===== config.mk =====
export PLATFORM = asap7
export DESIGN_NAME = uart_receiver
export DESIGN_NICKNAME = d
export VERILOG_FILES = /design/src/rtl/uart_receiver.sv
export SDC_FILE = /design/constraint.sdc
export NUM_CORES = 1
export LEC_CHECK = 0
export BUFFER_PORTS_ARGS = -buffer_cell BUFx2_ASAP7_75t_R
export CORE_MARGIN = 1
export CORE_UTILIZATION = 40
export CORNER = BC
export DETAILED_ROUTE_END_ITERATION = 16
export PLACE_DENSITY = 0.58
export SKIP_LAST_GASP = 1
export SYNTH_ARGS = -nofsm -noshare
export SYNTH_HDL_FRONTEND = slang
export SYNTH_SLANG_ARGS = --single-unit

===== constraint.sdc =====
# times in ps, capacitances in fF
create_clock -name clock -period 195 [get_ports clock]
set_clock_uncertainty 5 [all_clocks]
set_input_delay 48.75 -clock clock [delete_from_list [all_inputs] [get_ports clock]]
set_output_delay 48.75 -clock clock [all_outputs]
set_load 10 [all_outputs]

===== src/rtl/uart_receiver.sv =====
// UART receive path: 2-flop rx synchroniser, start-edge detect, mid-bit sampling
// on the shared 16x baud tick, LSB-first byte assembly with framing-error flag.
module uart_receiver #(
  parameter int unsigned DATA_BITS = 8,
  parameter int unsigned SB_TICK   = 16
) (
  input  logic                 clock,
  input  logic                 reset,
  input  logic                 Tick,
  input  logic                 rx,
  output logic [DATA_BITS-1:0] data_out,
  output logic                 rx_done,
  output logic                 frame_error,
  output logic                 rx_busy
);

  localparam int unsigned BW = (DATA_BITS > 1) ? $clog2(DATA_BITS) : 1;
  localparam logic [BW-1:0] LAST_BIT  = BW'(DATA_BITS - 1);
  localparam logic [3:0]    STOP_LAST = 4'(SB_TICK - 1);

  typedef enum logic [1:0] {IDLE, START, DATA, STOP} state_t;

  state_t               state, state_n;
  logic                 rx_meta, rx_s, rx_prev;
  logic [3:0]           tick_cnt, tick_n;
  logic [BW-1:0]        bit_cnt, bit_n;
  logic [DATA_BITS-1:0] shreg, sh_n, dout_n;
  logic                 done_n, fe_n;

  always_ff @(posedge clock or posedge reset) begin
    if (reset) begin
      rx_meta     <= 1'b1;
      rx_s        <= 1'b1;
      rx_prev     <= 1'b1;
      state       <= IDLE;
      tick_cnt    <= '0;
      bit_cnt     <= '0;
      shreg       <= '0;
      data_out    <= '0;
      rx_done     <= 1'b0;
      frame_error <= 1'b0;
    end else begin
      rx_meta     <= rx;
      rx_s        <= rx_meta;
      rx_prev     <= rx_s;
      state       <= state_n;
      tick_cnt    <= tick_n;
      bit_cnt     <= bit_n;
      shreg       <= sh_n;
      data_out    <= dout_n;
      rx_done     <= done_n;
      frame_error <= fe_n;
    end
  end

  always_comb begin
    state_n = state;
    tick_n  = tick_cnt;
    bit_n   = bit_cnt;
    sh_n    = shreg;
    dout_n  = data_out;
    done_n  = 1'b0;
    fe_n    = frame_error;
    unique case (state)
      IDLE: begin
        // Edge detect is not gated by Tick; a coincident Tick is simply dropped.
        if (rx_prev && !rx_s) begin
          state_n = START;
          tick_n  = '0;
        end
      end
      START: begin
        if (Tick) begin
          if (tick_cnt == 4'd7) begin
            if (!rx_s) begin
              state_n = DATA;
              tick_n  = '0;
              bit_n   = '0;
            end else begin
              state_n = IDLE;
            end
          end else begin
            tick_n = tick_cnt + 4'd1;
          end
        end
      end
      DATA: begin
        if (Tick) begin
          if (tick_cnt == 4'd15) begin
            sh_n              = shreg >> 1;
            sh_n[DATA_BITS-1] = rx_s;
            tick_n            = '0;
            if (bit_cnt == LAST_BIT) state_n = STOP;
            else                     bit_n   = bit_cnt + BW'(1);
          end else begin
            tick_n = tick_cnt + 4'd1;
          end
        end
      end
      STOP: begin
        if (Tick) begin
          if (tick_cnt == STOP_LAST) begin
            dout_n  = shreg;
            fe_n    = ~rx_s;
            done_n  = 1'b1;
            state_n = IDLE;
          end else begin
            tick_n = tick_cnt + 4'd1;
          end
        end
      end
      default: state_n = IDLE;
    endcase
  end

  assign rx_busy = (state != IDLE);

endmodule


==> impl_metrics.toml, run 1 <==
[status]
status = "complete, no violations"

[cells_and_area]
num_antenna_cells = 0
layout.cells.most_common_list = "30 x DFFASRHQNx1, 30 x TIEHIx1, 19 x INVx1"
final_util_pct = 49.99
fin_nets = 205
syn_to_final_growth_pct = 21.01
fill_cells = 304
drive_above_1_share_pct = 34.00

[synthesis]
synth_ff_type = "DFFASRHQNx1"
synth_async_sr_flop_share_pct = 100.0
synth_seq_cells = 30
seq_area_frac_synth_pct = 51.05
synth_area_leaders = "DFFASRHQNx1 51%, OA21x2 7.3%, NAND2x1 6.3%"
synth_area_um2 = 22.28
synth_top_area_cell = "DFFASRHQNx1"
avgSynthCellArea_um2 = 0.1505
ys_types = 27
yosys.area.top_type_share_pct = 51.05
syn_inst = 148
yosys_warnings = 1

[critical_path]
cp.required_ps = 141
endpoint_kind = "output port"
critPathLaunchType = "flop"
regToRegSetupSlack_ps = 8
worstSetupPathType = "reg2out"
r2r-start = "tick_cnt[0]"
worstReg2RegEnd = "bit_cnt[1]"
critPathArrivalTime_ps = 137
reg2reg_depth = 6
path_max_fanout = 8

[die]
initial_core_util_pct = 41.31
num_rows = 27
design.die.area_um2 = 89.53
fp.dieH_um = 9.462
core-area_um2 = 53.93
dieWidth_um = 9.462
ios = 15

[clock_network]
cts-htree-levels = 2
cts_tree = "done"
cts_buffers = 5
clockBufferDepth = 2
numClockSinks = 30
clk_pin_slew_ps = 19
root_buffer = "BUFx2"
clock_latency_ps = 36
cts_hold_buf = 0

[job]
maxCapViolCount = 0

[route]
drt_iter0_drc = 51
drc = 0
wirelength_m2_um = 133
ant_nets = 0
num_vias = 1421
wl_per_cell_um = 1.354
m4RoutedLength_um = 31
m3_length_um = 167
firstDrtPassIters = 4
routed_via_density = 5.594
postRouteWirelength_um = 344

[worst_hold_path]
min_from = "rx"
worst_hold_path_type = "in2reg"
whs_path_depth = 1
holdPathEnd = "rx_meta"

[sta]
finalCritPeriodShare_pct = 97.68
relSlewSlack_pct = 71.43
rsz0062_at_grt = "false"
finalCriticalPeriod_ps = 190.5
worst_slew_pin_slew_ps = 91.42
setup_tns_ps = 0
fmax_mhz = 5250
slew_violations = 0
hold_violations = 0
setup_viol = 0

[power]
powerDensity_nw_per_um2 = 36150
vdd_drop_max_v = 0.005061
p_leak_nw = 13.91

[global_routing]
first_global_vias = 1331
grt-ovfl-total = 0
grtUsageTotal_pct = 5.130
grt_max_degree = 20
grt_pass1_wl_um = 580

[place]
hpwlAfterDp_um = 260.8
io_buffers = 14
place_congestion = 0.5246
-- metal layers --
metal  vias to the layer above  part of all wire (%)  track usage [%]
M1                         558                     -                -
M2                         791                    39            10.97
M3                          61                    49            9.950
M4                          11                   9.0            2.313
M5                           0                   3.2            1.933
M6                           0                     0                0
M7                           -                     0                0
-- per-stage QoR --
| step | hold WS [ps] | instance area (um2) | total power, mW | std cells | setup slack [ps] |
|---|---|---|---|---|---|
| floorplan | 25.83 | 23.61 | 0.7655 | 177 | 3.003 |
| global placement | 26.65 | 26.11 | 0.8301 | 246 | 9.786 |
| detailed placement | 27.51 | 26.11 | 0.8352 | 246 | 5.855 |
| CTS | 3.958 | 26.93 | 0.9787 | 254 | 1.462 |
| global route | 2.372 | 26.96 | 1.006 | 254 | 0.2563 |
| finish | 4.945 | 26.96 | 0.9744 | 254 | 4.531 |
-- power breakdown --
part,switching (mW),internal [mW],total (mW)
Combinational,0.293,0.207,0.501
Clock,0.0725,0.0575,0.130
Sequential,0.0465,0.297,0.344
Total,0.412,0.562,0.974
-- synthesized netlist by cell type (2+ instances only) --
library cell and instances:
NOR2x1 3, OR3x1 4, AOI21x1 9, DFFASRHQNx1 30
NAND2x1 16, BUFx2 2, OA21x2 16, AND3x1 4
AND4x1 6, AO21x1 5, OA22x2 2, OR2x2 4
OAI21x1 4, INVx1 19, BUFx6f 2, OA211x2 2
AND2x2 10
-- timing repair --
action | in CTS | in global routing
resized for setup | 3 | 1
hold endpoints to repair | 0 | 0
endpoints found under the setup margin | 1 | 1
setup buffers | 2 | 0
-- cells by family after synthesis --
kind of cell    after synthesis  synth area share [%]
compound gates               39                 19.11
xor+xnor                      1                0.7199
buf+inv                      26                 7.788
flops                        30                 51.05
other cells                   1                0.1963
simple gates                 51                 21.14
-- worst max-delay path: stages (launching register included) --
cell	delay, ps
DFFASRHQNx1	47
BUFx6f	19
NAND2x2	13
BUFx6f	19
-- worst max path at each step --
stage | from | end | slack, ps | cells past startpoint
after global placement | state[0] | bit_cnt[1] | 10 | 5
after global routing | state[1] | rx_busy | 0.3 | 3
after floorplan | tick_cnt[1] | data_out[0] | 3 | 6
after CTS | state[1] | rx_busy | 1 | 3
after detailed placement | state[0] | bit_cnt[1] | 6 | 5
final | state[1] | rx_busy | 5 | 3
-- state kept, by name, summed over array words and instances (netlist names) --
name / cells
data_out: 8
frame_error: 1
rx_done: 1
rx_prev: 1
tick_cnt: 4
state: 2
bit_cnt: 3
rx_s: 1
shreg: 8
rx_meta: 1
-- cell type report --
| class | instances | area [um2] | area share [%] |
|---|---|---|---|
| tap | 54 | 1.575 | 5.841 |
| clock buffer | 6 | 0.5395 | 2.001 |
| sequential | 30 | 11.37 | 42.18 |
| tie | 30 | 1.312 | 4.867 |
| multi-input combinational | 91 | 9.185 | 34.07 |
| timing repair buffer | 24 | 2.143 | 7.950 |
| inverter | 19 | 0.8311 | 3.083 |
No activity file was read; power rests on OpenSTA's default activity.
==> inputs of run 2 (changes only) <==
--- a/config.mk
+++ b/config.mk
@@ -5,6 +5,7 @@
 export SDC_FILE = /design/constraint.sdc
 export NUM_CORES = 1
 export LEC_CHECK = 0
+export ABC_AREA = 1
 export BUFFER_PORTS_ARGS = -buffer_cell BUFx2_ASAP7_75t_R
 export CORE_MARGIN = 1
 export CORE_UTILIZATION = 40
==> run 2 against run 1 <==
Core utilization up 1.8 points; clock power grew 7%; clock-buffer cell count did not move; combinational power up 19%; critical path depth grew 5; synthesized cell count grew 18%; total power increased by 5.0%; cell count grew 15%; first-iteration DRC count down 39%; wire length up 12%.
==> impl_metrics.toml, run 2 <==
[status]
status = "complete, no violations"

[synthesis]
synth_area_leaders = "DFFASRHQNx1 46%, NOR2x1 9.5%, NAND2x1 6.7%"
yosys_warnings = 1
seq_area_frac_synth_pct = 45.51
synth_async_sr_flop_share_pct = 100.0
synth_top_area_cell = "DFFASRHQNx1"
synth_seq_cells = 30
syn_inst = 175
ys_types = 21
yosys.area.top_type_share_pct = 45.51
synth_area_um2 = 24.99
synth_ff_type = "DFFASRHQNx1"
avgSynthCellArea_um2 = 0.1428
synth_common_cells = "30 x DFFASRHQNx1, 30 x INVx1, 27 x NOR2x1, 19 x NAND2x1, 11 x OAI21x1"

[critical_path]
regToRegSetupSlack_ps = 8
worstSetupPathType = "reg2reg"
critPathLaunchType = "flop"
worstReg2RegEnd = "bit_cnt[2]"
cp.required_ps = 213
critPathArrivalTime_ps = 205
crit_path_start = "state[0]"
endpoint_kind = "flop"
path_max_fanout = 6
cp-endpoint = "bit_cnt[2]"
reg2reg_depth = 8
r2r-start = "state[0]"

[global_routing]
grtUsagem4_pct = 1.530
grt_pass1_wl_um = 666
grtUsageTotal_pct = 5.196
globalRoutem2Util_pct = 12.31
grtUsagem3_pct = 9.847
grt-ovfl-total = 0
first_global_vias = 1490
busiest_layer = "M2"
grt_max_degree = 20

[sta]
slew_violations = 0
finalCritPeriodShare_pct = 96.09
holdWs_ps = 3.756
fmax_mhz = 5337
relSlewSlack_pct = 68.28
rsz0062_at_grt = "false"
setup_viol = 0
worst_slew_pin_slew_ps = 101.5
finalCriticalPeriod_ps = 187.4
setup_tns_ps = 0
fin_ws_ps = 7.628
hold_violations = 0

[clock_network]
cts_buffers = 5
cts_hold_buf = 0
numClockSinks = 30
cts_tree = "done"
clock_latency_ps = 37
root_buffer = "BUFx2"
cts-htree-levels = 2
clockBufferDepth = 2
clk_pin_slew_ps = 22

[cells_and_area]
final_cell_area_um2 = 30.63
drive_above_1_share_pct = 29.66
top_regs = "data_out x8, shreg x8, tick_cnt x4"
multi_input_area_um2 = 11.59
layout.cells.most_common_list = "30 x DFFASRHQNx1, 30 x TIEHIx1, 29 x INVx1"
fill_cells = 328
regArea_um2 = 11.37
syn_to_final_growth_pct = 22.58
fin_nets = 240
num_antenna_cells = 0

[power]
powerDensity_nw_per_um2 = 33390
p_leak_nw = 15.31
vdd_drop_max_v = 0.004863

[place]
hpwlAfterDp_um = 301.9
place_area_um2 = 29.34
io_buffers = 14
place_congestion = 0.5163
dp_slack_ps = 7.167

[die]
num_rows = 28
core-area_um2 = 59.19
dieWidth_um = 9.904
design.die.area_um2 = 98.09
ios = 15
fp.dieH_um = 9.904
initial_core_util_pct = 42.22

[route]
ant_nets = 0
postRouteWirelength_um = 384
num_vias = 1537
drc = 0
firstDrtPassIters = 4
drt_iter0_drc = 31
routed_via_density = 5.264
wl_per_cell_um = 1.315

[job]
maxCapViolCount = 0

[worst_hold_path]
worst_hold_path_type = "in2reg"
## run 2: logic make-up (layout without fill, tap and decap cells)
family / Yosys count / count (layout) / synth area share [%]
flip-flops: 30 / 30 / 45.51
AND/OR/NAND/NOR: 67 / 67 / 28.82
AO/OA/AOI/OAI: 40 / 40 / 17.33
buffers and inverters: 37 / 69 / 8.168
other: 1 / 30 / 0.1750
## run 2: layer usage
metal | share of wire (%) | wire length, um
M2 | 45 | 172
M3 | 49 | 189
M4 | 2.9 | 11
M5 | 2.6 | 10
M6 | 0 | 0
M7 | 0 | 0
## run 2: through the flow
step,total power [mW],util (%),cells
finish,1.023,51.75,292
global route,1.060,51.75,292
CTS,1.020,51.31,289
detailed placement,0.8508,49.56,280
global placement,0.8459,49.56,280
floorplan,0.7740,-,204
## run 2: worst min path at each step
stage               to  cells after the start  startpoint  slack (ps)
2_1_floorplan     rx_s                      1     rx_meta          26
3_3_place_gp      rx_s                      1     rx_meta          26
3_5_place_dp      rx_s                      1     rx_meta          27
4_1_cts        rx_meta                      1          rx           3
5_1_grt        rx_meta                      1          rx           2
6_report       rx_meta                      1          rx           4
## run 2: where the power goes
group / internal, mW / switching (mW)
registers: 0.243 / 0.0462
clock network: 0.0602 / 0.0791
logic: 0.214 / 0.381
## run 2: worst max-delay path: stages, from the launching register on
cell         delay, ps
DFFASRHQNx1         48
BUFx3               22
INVx5               10
NOR2x2              16
OAI21x1             18
INVx1               12
AOI21x1             18
NOR2x1              12
OAI21x1             10
## run 2: area by class of cell
type | instances | area share [%]
clock inverter | 1 | 0.2380
sequential | 30 | 37.13
timing repair buffer | 27 | 7.663
tap | 56 | 5.331
tie | 30 | 4.284
clock buffer | 6 | 1.761
inverter | 35 | 5.759
multi-input combinational | 107 | 37.84
## run 2: repair_timing
| action | 4_1_cts | 5_1_grt |
|---|---|---|
| endpoints found under the setup margin | 1 | 11 |
| setup buffers | 2 | 4 |
| resized for setup | 5 | 0 |
| pin swaps | 0 | 2 |
==> inputs of run 3 (changes only) <==
==> constraint.sdc (replaced) <==
# times in ps, capacitances in fF
create_clock -name clock -period 195 [get_ports clock]
set_clock_uncertainty 5 [all_clocks]
set_input_delay 48.75 -clock clock [delete_from_list [all_inputs] [get_ports clock]]
set_output_delay 48.75 -clock clock [all_outputs]
set_load 2 [all_outputs]
==> run 3 against run 2 <==
Register-to-register slack worse by 2 ps; critical path depth down 3; hold slack better by 11 ps; sequential power about the same; cell area down 0.48%; non-clock buffer count down 2; via count down 1.9%; clock power up 31%; largest cell class unchanged.
==> impl_metrics.toml, run 3 (synthesized netlist as in run 2, its figures left out) <==
[route]
wl_per_cell_um = 1.368
drt_iter0_drc = 34
drc = 0
routed_via_density = 5.182
postRouteWirelength_um = 398
firstDrtPassIters = 3
num_vias = 1508
ant_nets = 0

[power]
pwr-share-comb_pct = 53.2
p_sw_mw = 0.4743
p_clk_share_pct = 18.2
vdd_drop_max_v = 0.005679
cell_internal_pwr_mw = 0.5267
powerDensity_nw_per_um2 = 32840
p_sw_share_pct = 47.38
p_leak_nw = 14.87
seq_power_share_pct = 28.5

[cells_and_area]
top_regs = "data_out x8, shreg x8, tick_cnt x4"
num_antenna_cells = 0
drive_above_1_share_pct = 28.94
final_util_pct = 51.50
syn_to_final_growth_pct = 22.00
final_cells = 291
layout.cells.most_common_list = "30 x INVx1, 30 x DFFASRHQNx1, 30 x TIEHIx1"
final_cell_area_um2 = 30.49
fin_nets = 238
fill_cells = 320

[critical_path]
critPathBufInv = 0
cp_cell_sequence = "NOR2x2 > NAND2x2 > NOR2x2 > NAND3x2 > OA21x2"
endpoint_kind = "flop"
path_max_fanout = 16
crit_family = "simple AND/OR/NAND/NOR gates"
worstSetupPathType = "reg2reg"
slowest_delay_ps = 51
cpMostUsedCell = "NOR2x2"
critical_path.slowest_cell = "DFFASRHQNx1"
cp.required_ps = 215
critPathArrivalTime_ps = 210
critPathLaunchType = "flop"

[clock_network]
cts_buffers = 5
root_buffer = "BUFx2"
clock_latency_ps = 37
cts_resized = 0
numClockSinks = 30
cts-htree-levels = 2
cts_tree = "done"
clk_pin_slew_ps = 23
clockBufferDepth = 2

[place]
io_buffers = 14
dpl.cell_count = 279
dp_slack_ps = 2.128
place_area_um2 = 29.29
place_congestion = 0.5257
hpwlAfterDp_um = 311.4

[worst_hold_path]
worst_hold_path_type = "in2reg"

[sta]
setup_viol = 0
fin_ws_ps = 5.619
rsz0062_at_grt = "true"
relSlewSlack_pct = 68.85
finalCriticalPeriod_ps = 189.4
slew_violations = 0
worst_slew_pin_slew_ps = 99.67
fmax_mhz = 5280
hold_violations = 0
finalCritPeriodShare_pct = 97.12

[die]
ios = 15
dieWidth_um = 9.904
num_rows = 28
fp.dieH_um = 9.904
core-area_um2 = 59.19
design.die.area_um2 = 98.09
initial_core_util_pct = 42.22

[global_routing]
grtUsageTotal_pct = 5.457
grt-ovfl-total = 0
first_global_vias = 1500
grt_pass1_wl_um = 687
grt_max_degree = 20

[status]
status = "complete, no violations"

[job]
maxCapViolCount = 0
-- run 3: worst reg2reg max path, stage delays in order (launching register included) --
cell         delay, ps
DFFASRHQNx1         51
NOR2x2              21
NAND2x2             22
NOR2x2              18
NAND3x2             30
OA21x2              29
-- run 3: through the flow --
step	hold slack, ps	total power [mW]	TNS (ps)
after detailed placement	26.81	0.8111	0
after global routing	12.02	1.041	-0.3036
final	14.56	1.001	0
after floorplan	25.83	0.7387	0
after CTS	1.839	1.009	0
after global placement	26.40	0.8047	0
-- run 3: power by group through the flow --
stage | combinational [mW] | clock, mW | sequential, mW
4_1_cts | 0.536 | 0.186 | 0.286
6_report | 0.533 | 0.182 | 0.286
5_1_grt | 0.559 | 0.192 | 0.289
3_5_place_dp | 0.503 | 0 | 0.308
2_1_floorplan | 0.430 | 0 | 0.308
3_3_place_gp | 0.498 | 0 | 0.306
-- run 3: worst paths after layout --
path / start / cells after the start / endpoint / slack, ps
min in group asynchronous: reset / 2 / shreg[7] / 24
max in group asynchronous: reset / 3 / state[1] / 108
hold / removal: rx / 2 / rx_meta / 15
hold reg to reg: rx_meta / 1 / rx_s / 27
setup / recovery: tick_cnt[1] / 5 / shreg[0] / 6
setup reg to reg: tick_cnt[1] / 5 / shreg[0] / 6
-- run 3: routing by layer --
layer,vias up,global-route usage [%],routed length (um)
M1,621,-,-
M2,831,11.61,166
M5,0,1.507,10
M3,40,11.44,202
M6,0,0,0
M4,16,1.984,18
M7,-,0,0
-- run 3: area by class of cell --
cell class | count | area, um2 | share of cell area, %
Clock buffer | 7 | 0.7727 | 2.535
Clock inverter | 1 | 0.08748 | 0.2869
Inverter | 35 | 1.750 | 5.739
Multi-Input combinational cell | 107 | 11.53 | 37.83
Sequential cell | 30 | 11.37 | 37.30
Tap cell | 56 | 1.633 | 5.356
Tie cell | 30 | 1.312 | 4.304
Timing Repair Buffer | 25 | 2.027 | 6.648
-- run 3: repair_timing --
action	CTS	global route
hold buffers	0	1
gates cloned	0	0
hold endpoints to repair	0	1
setup buffers	3	0
endpoints found under the setup margin	14	2
